### src/rtl/dbg_arb_pkg.sv
// Shared types for the debug-port arbiter.
// Transaction FSM states and the timeout response word.
package dbg_arb_pkg;

  typedef enum logic [1:0] {
    IDLE = 2'd0,
    REQ  = 2'd1,
    RESP = 2'd2
  } state_t;

  localparam logic [31:0] DBG_ERR_DATA = 32'hDEAD_BEEF;

endpackage

### src/rtl/dbg_port_arbiter_rr_pick.sv
// Round-robin picker: first set request bit at or after ptr,
// wrapping modulo N.
module rr_pick #(
  parameter int N = 2,
  parameter int W = 1
) (
  input  logic [N-1:0] req,
  input  logic [W-1:0] ptr,
  output logic [W-1:0] idx,
  output logic         valid
);

  int         k;
  logic [W-1:0] kk;

  // Scan from the farthest offset down so the nearest hit wins.
  always_comb begin
    idx   = '0;
    valid = 1'b0;
    k     = 0;
    kk    = '0;
    for (int i = N - 1; i >= 0; i--) begin
      k = int'(ptr) + i;
      if (k >= N) k = k - N;
      kk = W'(k);
      if (req[kk]) begin
        idx   = kk;
        valid = 1'b1;
      end
    end
  end

endmodule

### src/rtl/dbg_port_arbiter.sv
// Round-robin arbiter sharing the core debug port among
// NUM_REQ requesters, one transaction at a time, with timeout.
module dbg_port_arbiter
  import dbg_arb_pkg::*;
#(
  parameter int NUM_REQ     = 2,
  parameter int ADDR_WIDTH  = 15,
  parameter int DATA_WIDTH  = 32,
  parameter int TIMEOUT_CYC = 255
) (
  input  logic                          clk_i,
  input  logic                          rstn_i,
  input  logic [NUM_REQ-1:0]            req_i,
  input  logic [NUM_REQ*ADDR_WIDTH-1:0] req_addr_i,
  input  logic [NUM_REQ-1:0]            req_we_i,
  input  logic [NUM_REQ*DATA_WIDTH-1:0] req_wdata_i,
  output logic [NUM_REQ-1:0]            req_gnt_o,
  output logic [NUM_REQ-1:0]            req_rvalid_o,
  output logic [DATA_WIDTH-1:0]         req_rdata_o,
  output logic                          req_err_o,
  output logic                          debug_req_o,
  output logic [ADDR_WIDTH-1:0]         debug_addr_o,
  output logic                          debug_we_o,
  output logic [DATA_WIDTH-1:0]         debug_wdata_o,
  input  logic                          debug_gnt_i,
  input  logic                          debug_rvalid_i,
  input  logic [DATA_WIDTH-1:0]         debug_rdata_i,
  output logic                          busy_o
);

  localparam int IW = $clog2(NUM_REQ);
  localparam int TW = $clog2(TIMEOUT_CYC + 1);

  state_t                  state;
  logic [IW-1:0]           winner;
  logic [IW-1:0]           ptr;
  logic [IW-1:0]           nxt_ptr;
  logic [IW-1:0]           pick;
  logic                    pick_ok;
  logic [TW-1:0]           timer;
  logic [ADDR_WIDTH-1:0]   addr;
  logic                    we;
  logic [DATA_WIDTH-1:0]   wdata;
  logic [NUM_REQ-1:0]      sel;
  logic                    gnt_hit;
  logic                    resp_ok;
  logic                    expired;
  logic                    done;

  rr_pick #(
    .N (NUM_REQ),
    .W (IW)
  ) u_pick (
    .req   (req_i),
    .ptr   (ptr),
    .idx   (pick),
    .valid (pick_ok)
  );

  assign sel     = {{(NUM_REQ-1){1'b0}}, 1'b1} << winner;
  assign gnt_hit = (state == REQ) && debug_gnt_i;
  assign resp_ok = debug_rvalid_i && (gnt_hit || state == RESP);
  assign expired = (state == RESP) && !debug_rvalid_i
                && (timer == TW'(TIMEOUT_CYC));
  assign done    = resp_ok || expired;
  assign nxt_ptr = (winner == IW'(NUM_REQ - 1)) ? '0
                                                : winner + 1'b1;

  always_ff @(posedge clk_i or negedge rstn_i) begin
    if (!rstn_i) begin
      state  <= IDLE;
      winner <= '0;
      ptr    <= '0;
      timer  <= '0;
      addr   <= '0;
      we     <= 1'b0;
      wdata  <= '0;
    end else begin
      unique case (state)
        IDLE: begin
          if (pick_ok) begin
            winner <= pick;
            addr   <= req_addr_i[int'(pick)*ADDR_WIDTH +: ADDR_WIDTH];
            we     <= req_we_i[pick];
            wdata  <= req_wdata_i[int'(pick)*DATA_WIDTH +: DATA_WIDTH];
            state  <= REQ;
          end
        end
        REQ: begin
          if (debug_gnt_i) begin
            ptr   <= nxt_ptr;
            timer <= '0;
            state <= debug_rvalid_i ? IDLE : RESP;
          end
        end
        RESP: begin
          if (done) state <= IDLE;
          else      timer <= timer + 1'b1;
        end
        default: state <= IDLE;
      endcase
    end
  end

  assign debug_req_o   = (state == REQ);
  assign debug_addr_o  = addr;
  assign debug_we_o    = we;
  assign debug_wdata_o = wdata;
  assign busy_o        = (state != IDLE);
  assign req_gnt_o     = gnt_hit ? sel : '0;
  assign req_rvalid_o  = done ? sel : '0;
  assign req_err_o     = expired;
  assign req_rdata_o   = expired ? DATA_WIDTH'(DBG_ERR_DATA)
                       : resp_ok ? debug_rdata_i
                       : '0;

endmodule

### config.mk
export PLATFORM = ihp-sg13g2
export DESIGN_NAME = dbg_port_arbiter
export DESIGN_NICKNAME = d
export VERILOG_FILES = /design/src/rtl/dbg_arb_pkg.sv /design/src/rtl/dbg_port_arbiter_rr_pick.sv /design/src/rtl/dbg_port_arbiter.sv
export SDC_FILE = /design/constraint.sdc
export NUM_CORES = 1
export LEC_CHECK = 0
export BUFFER_PORTS_ARGS = -buffer_cell sg13g2_buf_2
export CORE_ASPECT_RATIO = 0.9
export CORE_MARGIN = 20
export CORE_UTILIZATION = 49
export DETAILED_ROUTE_END_ITERATION = 6
export GPL_ROUTABILITY_DRIVEN = 0
export PLACE_DENSITY = 0.95
export SLEW_MARGIN = 20
export SYNTH_ARGS = -nofsm -noshare
export SYNTH_HDL_FRONTEND = slang
export SYNTH_SLANG_ARGS = --single-unit
export TNS_END_PERCENT = 10
### constraint.sdc
create_clock -name clk_i -period 2.48 [get_ports clk_i]
set_input_delay 0.248 -clock clk_i [delete_from_list [all_inputs] [get_ports clk_i]]
set_output_delay 0.248 -clock clk_i [all_outputs]
set_load 0.01 [all_outputs]
After elaboration in Yosys (flattened, before gate mapping). Index checks and enable logic that the tools add are counted.

Register bits after elaboration: 60. Input bits: 134. Output and inout port bits: 87. Word-level logic and storage cells: 67.

Add/sub/neg operators: 5. $mul: 1. $lt $le $gt $ge: 5. Equality and inequality tests: 7. Shifts and indexed selects: 3. Muxes and demuxes: 25. Reduce and logical (&&, ||, !) cells: 14.

Operators by type and width (count): 2-to-1 mux 32 bit (2); indexed part select 64 x 7 -> 32 bit (1); indexed part select 30 x 6 -> 15 bit (1); 2-to-1 mux 8 bit (2); one-hot mux 8 bit (2 select lines) (1); 2-to-1 mux 1 bit (13); 2-to-1 mux 2 bit (6); adder 8 x 1 -> 8 bit (second input constant) (1); == test 8 bit (second input constant) (1); < comparator 1 x 2 -> 1 bit (second input constant) (3); inequality test 2 bit (second input constant) (3); one-hot mux 2 bit (3 select lines) (1); AND reduction 3 bit (2); multiplier 1 x 4 -> 5 bit (second input constant) (1); logical AND 1 bit (4); AND reduction 2 bit (2); nonzero test 2 bit (2); adder 1 x 1 -> 2 bit (second input constant) (1); == test 2 x 1 -> 1 bit (second input constant) (1); == test 2 bit (second input constant) (1); greater-or-equal comparator 1 x 2 -> 1 bit (second input constant) (1); greater-or-equal comparator 2 bit (second input constant) (1); zero test 2 bit (1); logical OR 1 bit (2); other kinds (5) (6).

Longest topological paths before layout. Gate-level depths: netlist (run 1).

Depth after elaboration: 9. Depth in mapped cells: 7. Gate-level depth less buffers: 4.

Modules after synthesis. A second synthesis (run 1) with hierarchy kept.

Cell total of the unflattened synthesis: 410. Area, all modules: 6054.6 µm².

Modules (own cells, without submodules): dbg_port_arbiter (times used 1, cells an instance 407, area an instance 6027.4 µm², seq. area each 2939.3 µm²); rr_pick (times used 1, cells an instance 3, area an instance 27.2 µm², seq. area each 0.0 µm²).

Worst setup path after synthesis (run 1). OpenSTA, ideal clock, no wires.

Path type: register to output. Start point: register timer[0]. End point: output req_rdata_o[16]. Data arrival time: 1.068 ns. Data required time: 2.232 ns. Setup slack: 1.164 ns. Cell stages (with the launch flop): 6. Buffers on the path: 1. Cells stage by stage: dfrbpq_1 -> nand4_1 -> nor4_2 -> buf_8 -> nor2_2 -> nor2_2.

Word-level cells in the longest chain between the ends: 3.

RTL lines: start: declaration (RTL line dbg_port_arbiter.sv:40) `logic [TW-1:0] timer;`; start signal: assignment (RTL line dbg_port_arbiter.sv:98) `else timer <= timer + 1'b1;`; == test 8 bit (RTL line dbg_port_arbiter.sv:64) `&& (timer == TW'(TIMEOUT_CYC));`; logical AND 1 bit (RTL line dbg_port_arbiter.sv:64); net req_err_o (RTL line dbg_port_arbiter.sv:20) `output logic req_err_o,`; 2-to-1 mux 32 bit (RTL line dbg_port_arbiter.sv:113) `assign req_rdata_o = expired ? DATA_WIDTH'(DBG_ERR_DATA)`; end: declaration (RTL line dbg_port_arbiter.sv:19) `output logic [DATA_WIDTH-1:0] req_rdata_o,`.

The timed path passes the listed nets, and every way through them passes these cells.

Worst setup path after layout (run 1).
Start point: register timer[0]. End point: output req_rdata_o[5].

Word-level cells in the longest chain between the ends: 3.

RTL lines (RTL line): == test 8 bit (dbg_port_arbiter.sv:64); logical AND 1 bit (dbg_port_arbiter.sv:64); 2-to-1 mux 32 bit (dbg_port_arbiter.sv:113).

No other way between the ends.

==> results of run 1 <==
per-layer routing:
metal	vias up	wire length (um)	global-route usage [%]
Metal1	1603	-	-
Metal2	1442	10200	27.8
Metal3	62	6740	14.1
Metal4	0	379	0
Metal5	-	0	0
metrics by stage:
stage / util [%] / hold WS, ns
floorplan: - / 0.271
global route: 71.5 / 0.107
global placement: 68.1 / 0.287
CTS: 71.5 / 0.104
detailed placement: 68.1 / 0.295
finish: 71.5 / 0.121
cell usage after synthesis (2+ instances only):
master	n
sg13g2_and2_1	10
sg13g2_nor3_1	6
sg13g2_mux2_1	98
sg13g2_buf_1	10
sg13g2_inv_1	11
sg13g2_nand4_1	2
sg13g2_nor2_1	30
sg13g2_buf_8	2
sg13g2_nand2_1	6
sg13g2_o21ai_1	15
sg13g2_dfrbpq_1	60
sg13g2_a21oi_1	3
sg13g2_nor2b_1	2
sg13g2_nand2b_1	4
sg13g2_nand3_1	4
sg13g2_buf_2	7
sg13g2_nor2_2	28
worst paths after layout:
check,start,endpoint,slack (ns),cells after the start
setup / recovery,timer[0],req_rdata_o[5],0.43,7
hold reg to reg,timer[7],timer[7],0.31,1
setup reg to reg,ptr,debug_wdata_o[12],1.00,5
min in group asynchronous,rstn_i,debug_wdata_o[31],0.16,1
hold / removal,debug_rvalid_i,state[1],0.12,2
max in group asynchronous,rstn_i,timer[5],1.73,4
flip-flops by register name, indices dropped and copies added (netlist names):
register       cells
debug_addr_o      15
debug_wdata_o     32
debug_we_o         1
ptr                1
state              2
timer              8
winner             1
cell families after synthesis:
logic type	share of synthesized area, %
flops	48.7
buf+inv	4.03
simple gates	14.4
compound gates	3.37
mux	29.5
critical path, stage by stage (launching register included):
cell and delay, ns:
sg13g2_dfrbpq_1 0.23, sg13g2_nand4_1 0.33, sg13g2_nor4_2 0.36, sg13g2_buf_1 0.19
sg13g2_buf_2 0.15, sg13g2_nor2_1 0.07, sg13g2_nor2_2 0.05, sg13g2_buf_2 0.10
where the power goes:
group	switching [W]	total (W)	internal, W
clock	0.000284	0.000774	0.000490
sequential	0.000154	0.00206	0.00190
combinational	0.000612	0.00136	0.000749
final cells by class:
type                            count  area share (%)
Clock inverter                      4           0.256
Multi-Input combinational cell    214            33.4
Inverter                           11           0.703
Sequential cell                    60            34.5
Clock buffer                       17            4.60
Timing Repair Buffer              255            26.5
==> run summary, run 1 <==
For this block, the initial DRC count from the detailed router was 136. The min-delay analysis places its worst path in the category input port to flip-flop. Of all cell types, the one taking the most synthesized area is sg13g2_dfrbpq_1. The library cell used most frequently in the layout, excluding fill and tap cells, is sg13g2_buf_2. The insertion delay to the later sink of the worst-skew pair came out at 0.33 ns. The final layout contains routed wiring with a total length of 17,300 um. The global-route congestion overflow total came out at 0. Setup violations remaining at the end of the flow were counted as 0. The placed wire-length estimate after detailed placement came out at 14,700 um. The number of nets at the end of the flow is 693.

Dividing the final minimum period by the clock period gives 82.7%. The max-fanout violation count was 1. STA classifies the critical path startpoint as a flip-flop. The number of design rule violations left after detail routing is 0. Timing analysis after detailed placement gives a worst setup slack of 0.802 ns. The tool flagged a number of max-cap violations equal to 0.

TritonCTS built the clock tree. The detail-routed via count per cell came out at 5.54. In this run the number of H-tree levels came out at 4. The count of pins on the block boundary is 221. In this run, synthesis produced a sequential element count of 60. The tapcell count is 0.

The die covers 22,800 um^2. The final total negative setup slack is 0 ns. The number of warnings printed during yosys synthesis is 1.

For this design the ratio of total power to cell area is 492 nW/um^2. The part of the Yosys area used for sequential elements came out at 48.7%. The total power draw came out at 0.00419 W. Data arrives at the worst endpoint at 1.80 ns. The area of the multi-input gates is 2850 um^2. The synthesized cell area is 6030 um^2. By area the synthesized netlist is led by sg13g2_dfrbpq_1 (49%), sg13g2_mux2_1 (29%), sg13g2_nor2_2 (5.1%). The count of nets left with antenna violations once routing finished came out at 0. In this run the mean area of a mapped cell was 19.8 um^2. Across the VDD grid, the largest voltage drop is 9.67 mV. Summed over all cells, the static leakage comes to 280 nW. Counting the buffers created by CTS gives 17. The number of global-route vias before repair is 3,195.

The final number of hold-violating endpoints came out at 0. The worst clock skew on the final layout came out at 0.00510 ns. The row count is 27. The most common flop cell mapped by yosys is sg13g2_dfrbpq_1. The initial utilization of the core area, before any placement, comes to 50.7%. The overall routing resource usage came out at 10.1%. The number of I/O port buffers is 220. The type of destination of the critical path is an output pin. The width of the chip is 157 um.

The maximum count of clock buffers along a single path is 2. The clock sink total is 60. Excluding fillers, the count of instances in the completed layout stands at 561. Leaving out fill and tap cells, the most frequent cells in the layout are sg13g2_buf_2 (223), sg13g2_mux2_1 (98), sg13g2_dfrbpq_1 (60).

The shortest period the worst path allows came out at 2.05 ns. The cell count after synthesis came out at 304. Along the worst path, the maximum fanout reaches 8.

Static timing analysis puts the maximum clock frequency at 487 MHz. The hold buffer count at cts came out at 0. The area growth from synthesis to layout came out at 41.2%. The final-report max-slew violation count is 0. Headroom to the max-slew limit came out at 78.7%. The layout has 554 filler cells.

The initial antenna violation count is 0. The slew of the pin with the lowest slew margin came out at 0.534 ns. The total number of vias is 3,107. In this run, distinct cell masters in the synthesized netlist total 23. The number of setup buffers added after CTS is 0. The cell at the root of the clock tree is sg13g2_buf_4. The floorplan core area came out at 11,900 um^2. The first global-routing pass estimated 25,200 um of wire.

The maximum number of pins on one net before global-route repair is 17. The count of inserted antenna diode cells is 0. The minimum setup slack in the final design is 0.428 ns. Clock-pin slew was measured on the worst setup and hold paths at 0.03 ns.

The placed standard-cell area came out at 8100 um^2. The number of cells upsized or downsized after cts came out at 0. The net count of the mapped netlist is 438. The share of cells above drive strength 1 is 48.1%. Once layout is done, the placed cells without fillers occupy 8520 um^2.

The area occupied by registers is 2940 um^2. Setup repair after global routing left no endpoint under its margin. The vertical extent of the die came out at 145 um.

After detailed routing, the average wire length per cell comes to 30.9 um. The checks that failed: fanout limit. The flow ran to the end, but the final reports show violations. The cell total after placement is 540. The share of the synthesized area in the top cell type is 48.7%.

The first detailed-routing pass took 4 iterations. The kind of critical path is flip-flop to output pin. The critical path data required time is 2.23 ns.
No activity file was read; power rests on OpenSTA's default activity.
==> inputs of run 2 (changes only) <==
- CORE_UTILIZATION: 49 -> 41
- PLACE_DENSITY: 0.95 -> 0.86
- clock period: 2.48 -> 1.77 ns (I/O delays scaled with it)
==> run summary, run 2 (synthesis results as in run 1) <==
The count of pins on the block boundary is 221. For this run, design rule violations remaining after detail routing come to 0. The fill cell instance count of the final layout came out at 701. The switching power came out at 0.00142 W.

The worst clock skew on the final layout came out at 0.00287 ns. For the pin with the worst max-slew slack, the measured transition is 0.399 ns. Measured against its own limit, the worst slew margin works out to 84.1%.

The cell-internal power came out at 0.00442 W. In this run the deepest clock path goes through 2 buffers. The launching point of the worst reg2reg path is state[1]. Dividing the detail-routed wire length by the instance count gives 29.6 um. In this run the worst setup path begins at timer[6]. The critical path goes through nand4_1, nor4_2, buf_2, buf_1, nor2_1, nor2_1, buf_2. The area occupied by registers came out at 2940 um^2. For this design the static power due to leakage is 410 nW. The critical path's top delay family is simple AND/OR/NAND/NOR gates. The checks that failed: fanout limit.

The type of destination of the critical path is an output pin. The overall routing resource usage came out at 8.61%. The register share of total power came out at 49.3%. By startpoint and endpoint, the worst setup path is classified as flip-flop to output pin. The number of nets at the end of the flow came out at 697. The vertical extent of the die is 155 um.

The final-report max-slew violation count is 0. The row count came out at 29. The startpoint identified for the worst hold timing path is debug_rvalid_i. The max-capacitance violation count is 0. The number of failing setup endpoints in the final timing report is 0. The routed wire length came out at 16,700 um.

Measured in cells, the most critical reg-to-reg path has a length of 5. Of the total power, the clock network draws 18.2%. The most common library cell in the layout ignoring fill and taps is sg13g2_buf_2.

The count of inserted antenna diode cells is 0. The cell at the root of the clock tree is sg13g2_buf_4. The highest net fanout along the worst path is 7. The tightest min-delay check is of the input port to flip-flop type. Before CTS, the worst setup slack after placement is 0.328 ns. The number of flip-flops in the largest register is 32. The detail-routed via count per cell is 5.38. The hold buffer count at cts came out at 0.

The worst setup path is launched from a flip-flop. Static timing analysis puts the maximum clock frequency at 608 MHz. The clock transition time at the flip-flop clock pins of the worst setup and hold paths came out at 0.03 ns. The width of the chip is 168 um. The number of buffer and inverter instances along the worst setup path is 3. For this configuration, the core starts out at a cell density of 43.1%. Detailed routing inserted a total of 3,041 vias. Per report_power, the combinational group accounts for 32.5% of the total. The area growth from synthesis to layout came out at 42.2%.

The end point of the most critical hold path is state[1]. Buffers placed on the I/O ports in this run total 220. The final number of hold-violating endpoints was 0. The number of buffers added by the clock tree synthesis step came out at 17. The number of iterations in the first detailed-routing pass is 4. The floorplan step defined a die boundary enclosing 26,000 um^2.

The initial antenna violation count came out at 0. The global-route wire length before repair is 24,300 um. The power density normalized to cell area is 681 nW/um^2. The number of global-route vias before repair is 3,238.

The worst register-to-register path ends at debug_wdata_o[9]. The maximum number of pins on one net before global-route repair is 17. The run finished, with violations left. The shortest period the worst path allows came out at 1.65 ns. The total power draw is 0.00584 W. The share of cells above drive strength 1 came out at 49.6%.

The worst ir drop on vdd came out at 4.46 mV. The clock sink total came out at 60. In the layout the commonest cells are sg13g2_buf_2 (231), sg13g2_mux2_1 (98), sg13g2_dfrbpq_1 (60). The setup slack on the worst flop-to-flop path came out at 0.46 ns. After layout, the worst path uses 93.0% of the clock period.

The global-route congestion overflow total came out at 0. The count of H-tree levels built during CTS came out at 4. The cell depth of the worst min-delay path is 2. The placed wire-length estimate after detailed placement is 14,300 um.

During tapcell insertion the tool placed 0 well taps. For the worst setup path, the data arrival time is 1.47 ns. At the worst endpoint, the required time is 1.59 ns.

Clock latency on the worst-skew pair, taken at its later pin, is 0.33 ns. The max-fanout violation count is 1. The maximum single-stage delay on the critical path came out at 0.26 ns. The master of the slowest instance on the critical path is sg13g2_nand4_1. The proportion of total power due to net switching is 24.3%. The area of the multi-input gates is 2850 um^2. The minimum setup slack in the final design is 0.124 ns. After floorplanning, the core was sized to cover 14,000 um^2. Once detail routing completed, the nets flagged for antenna violations numbered 0. The clock tree from TritonCTS is done. The detailed router finished its first iteration with 112 violations.
## run 2: cell count changes in the layout (fill, tap and decap cells not counted), sizes merged
| cell | delta |
|---|---|
| buf | +4 |
## run 2: layout make-up
type	count	share of cell area, %
inverters	11	0.698
repair buffers	259	27.0
clock buffers	17	4.57
clock inverters	4	0.254
multi-input cells	214	33.2
flip-flops and latches	60	34.3
## run 2: metal layers
layer   global-route usage [%]  up-vias  routed length, um
Metal1                       -     1610                  -
Metal2                    22.8     1399               9710
Metal3                    12.9       32               6820
Metal4                       0        0                220
Metal5                       0        -                  0
## run 2: what timing repair did
action,4_1_cts,5_1_grt
resized for setup,2,3
setup endpoints to repair,10,26
pin swaps,0,2
cloned,0,0
setup buffers,0,5
## run 2: per-stage QoR
| stage | setup TNS, ns | util (%) | instances | instance area, um^2 | hold slack (ns) |
|---|---|---|---|---|---|
| 6_report | 0 | 61.3 | 565 | 8570 | 0.0504 |
| 5_1_grt | -0.0101 | 61.3 | 565 | 8570 | 0.0338 |
| 4_1_cts | 0 | 60.9 | 560 | 8530 | 0.0382 |
| 3_5_place_dp | 0 | 57.9 | 539 | 8110 | 0.294 |
| 3_3_place_gp | 0 | 57.9 | 539 | 8110 | 0.288 |
| 2_1_floorplan | 0 | - | 304 | 6030 | 0.271 |
## run 2: worst max-delay path by stage
stage,endpoint,slack (ns),depth (start not counted)
2_1_floorplan,req_rdata_o[16],0.52,5
3_3_place_gp,req_rdata_o[13],0.40,7
3_5_place_dp,req_rdata_o[23],0.33,7
4_1_cts,req_rdata_o[1],0.02,6
5_1_grt,req_rdata_o[12],-0.008,7
6_report,req_rdata_o[1],0.12,7
## run 2: power groups by stage
| stage | clock [W] | sequential [W] | combinational, W |
|---|---|---|---|
| finish | 0.00106 | 0.00288 | 0.00190 |
| global route | 0.00114 | 0.00293 | 0.00204 |
| CTS | 0.00108 | 0.00288 | 0.00192 |
| detailed placement | 0 | 0.00289 | 0.00190 |
| global placement | 0 | 0.00287 | 0.00187 |
| floorplan | 0 | 0.00296 | 0.000941 |
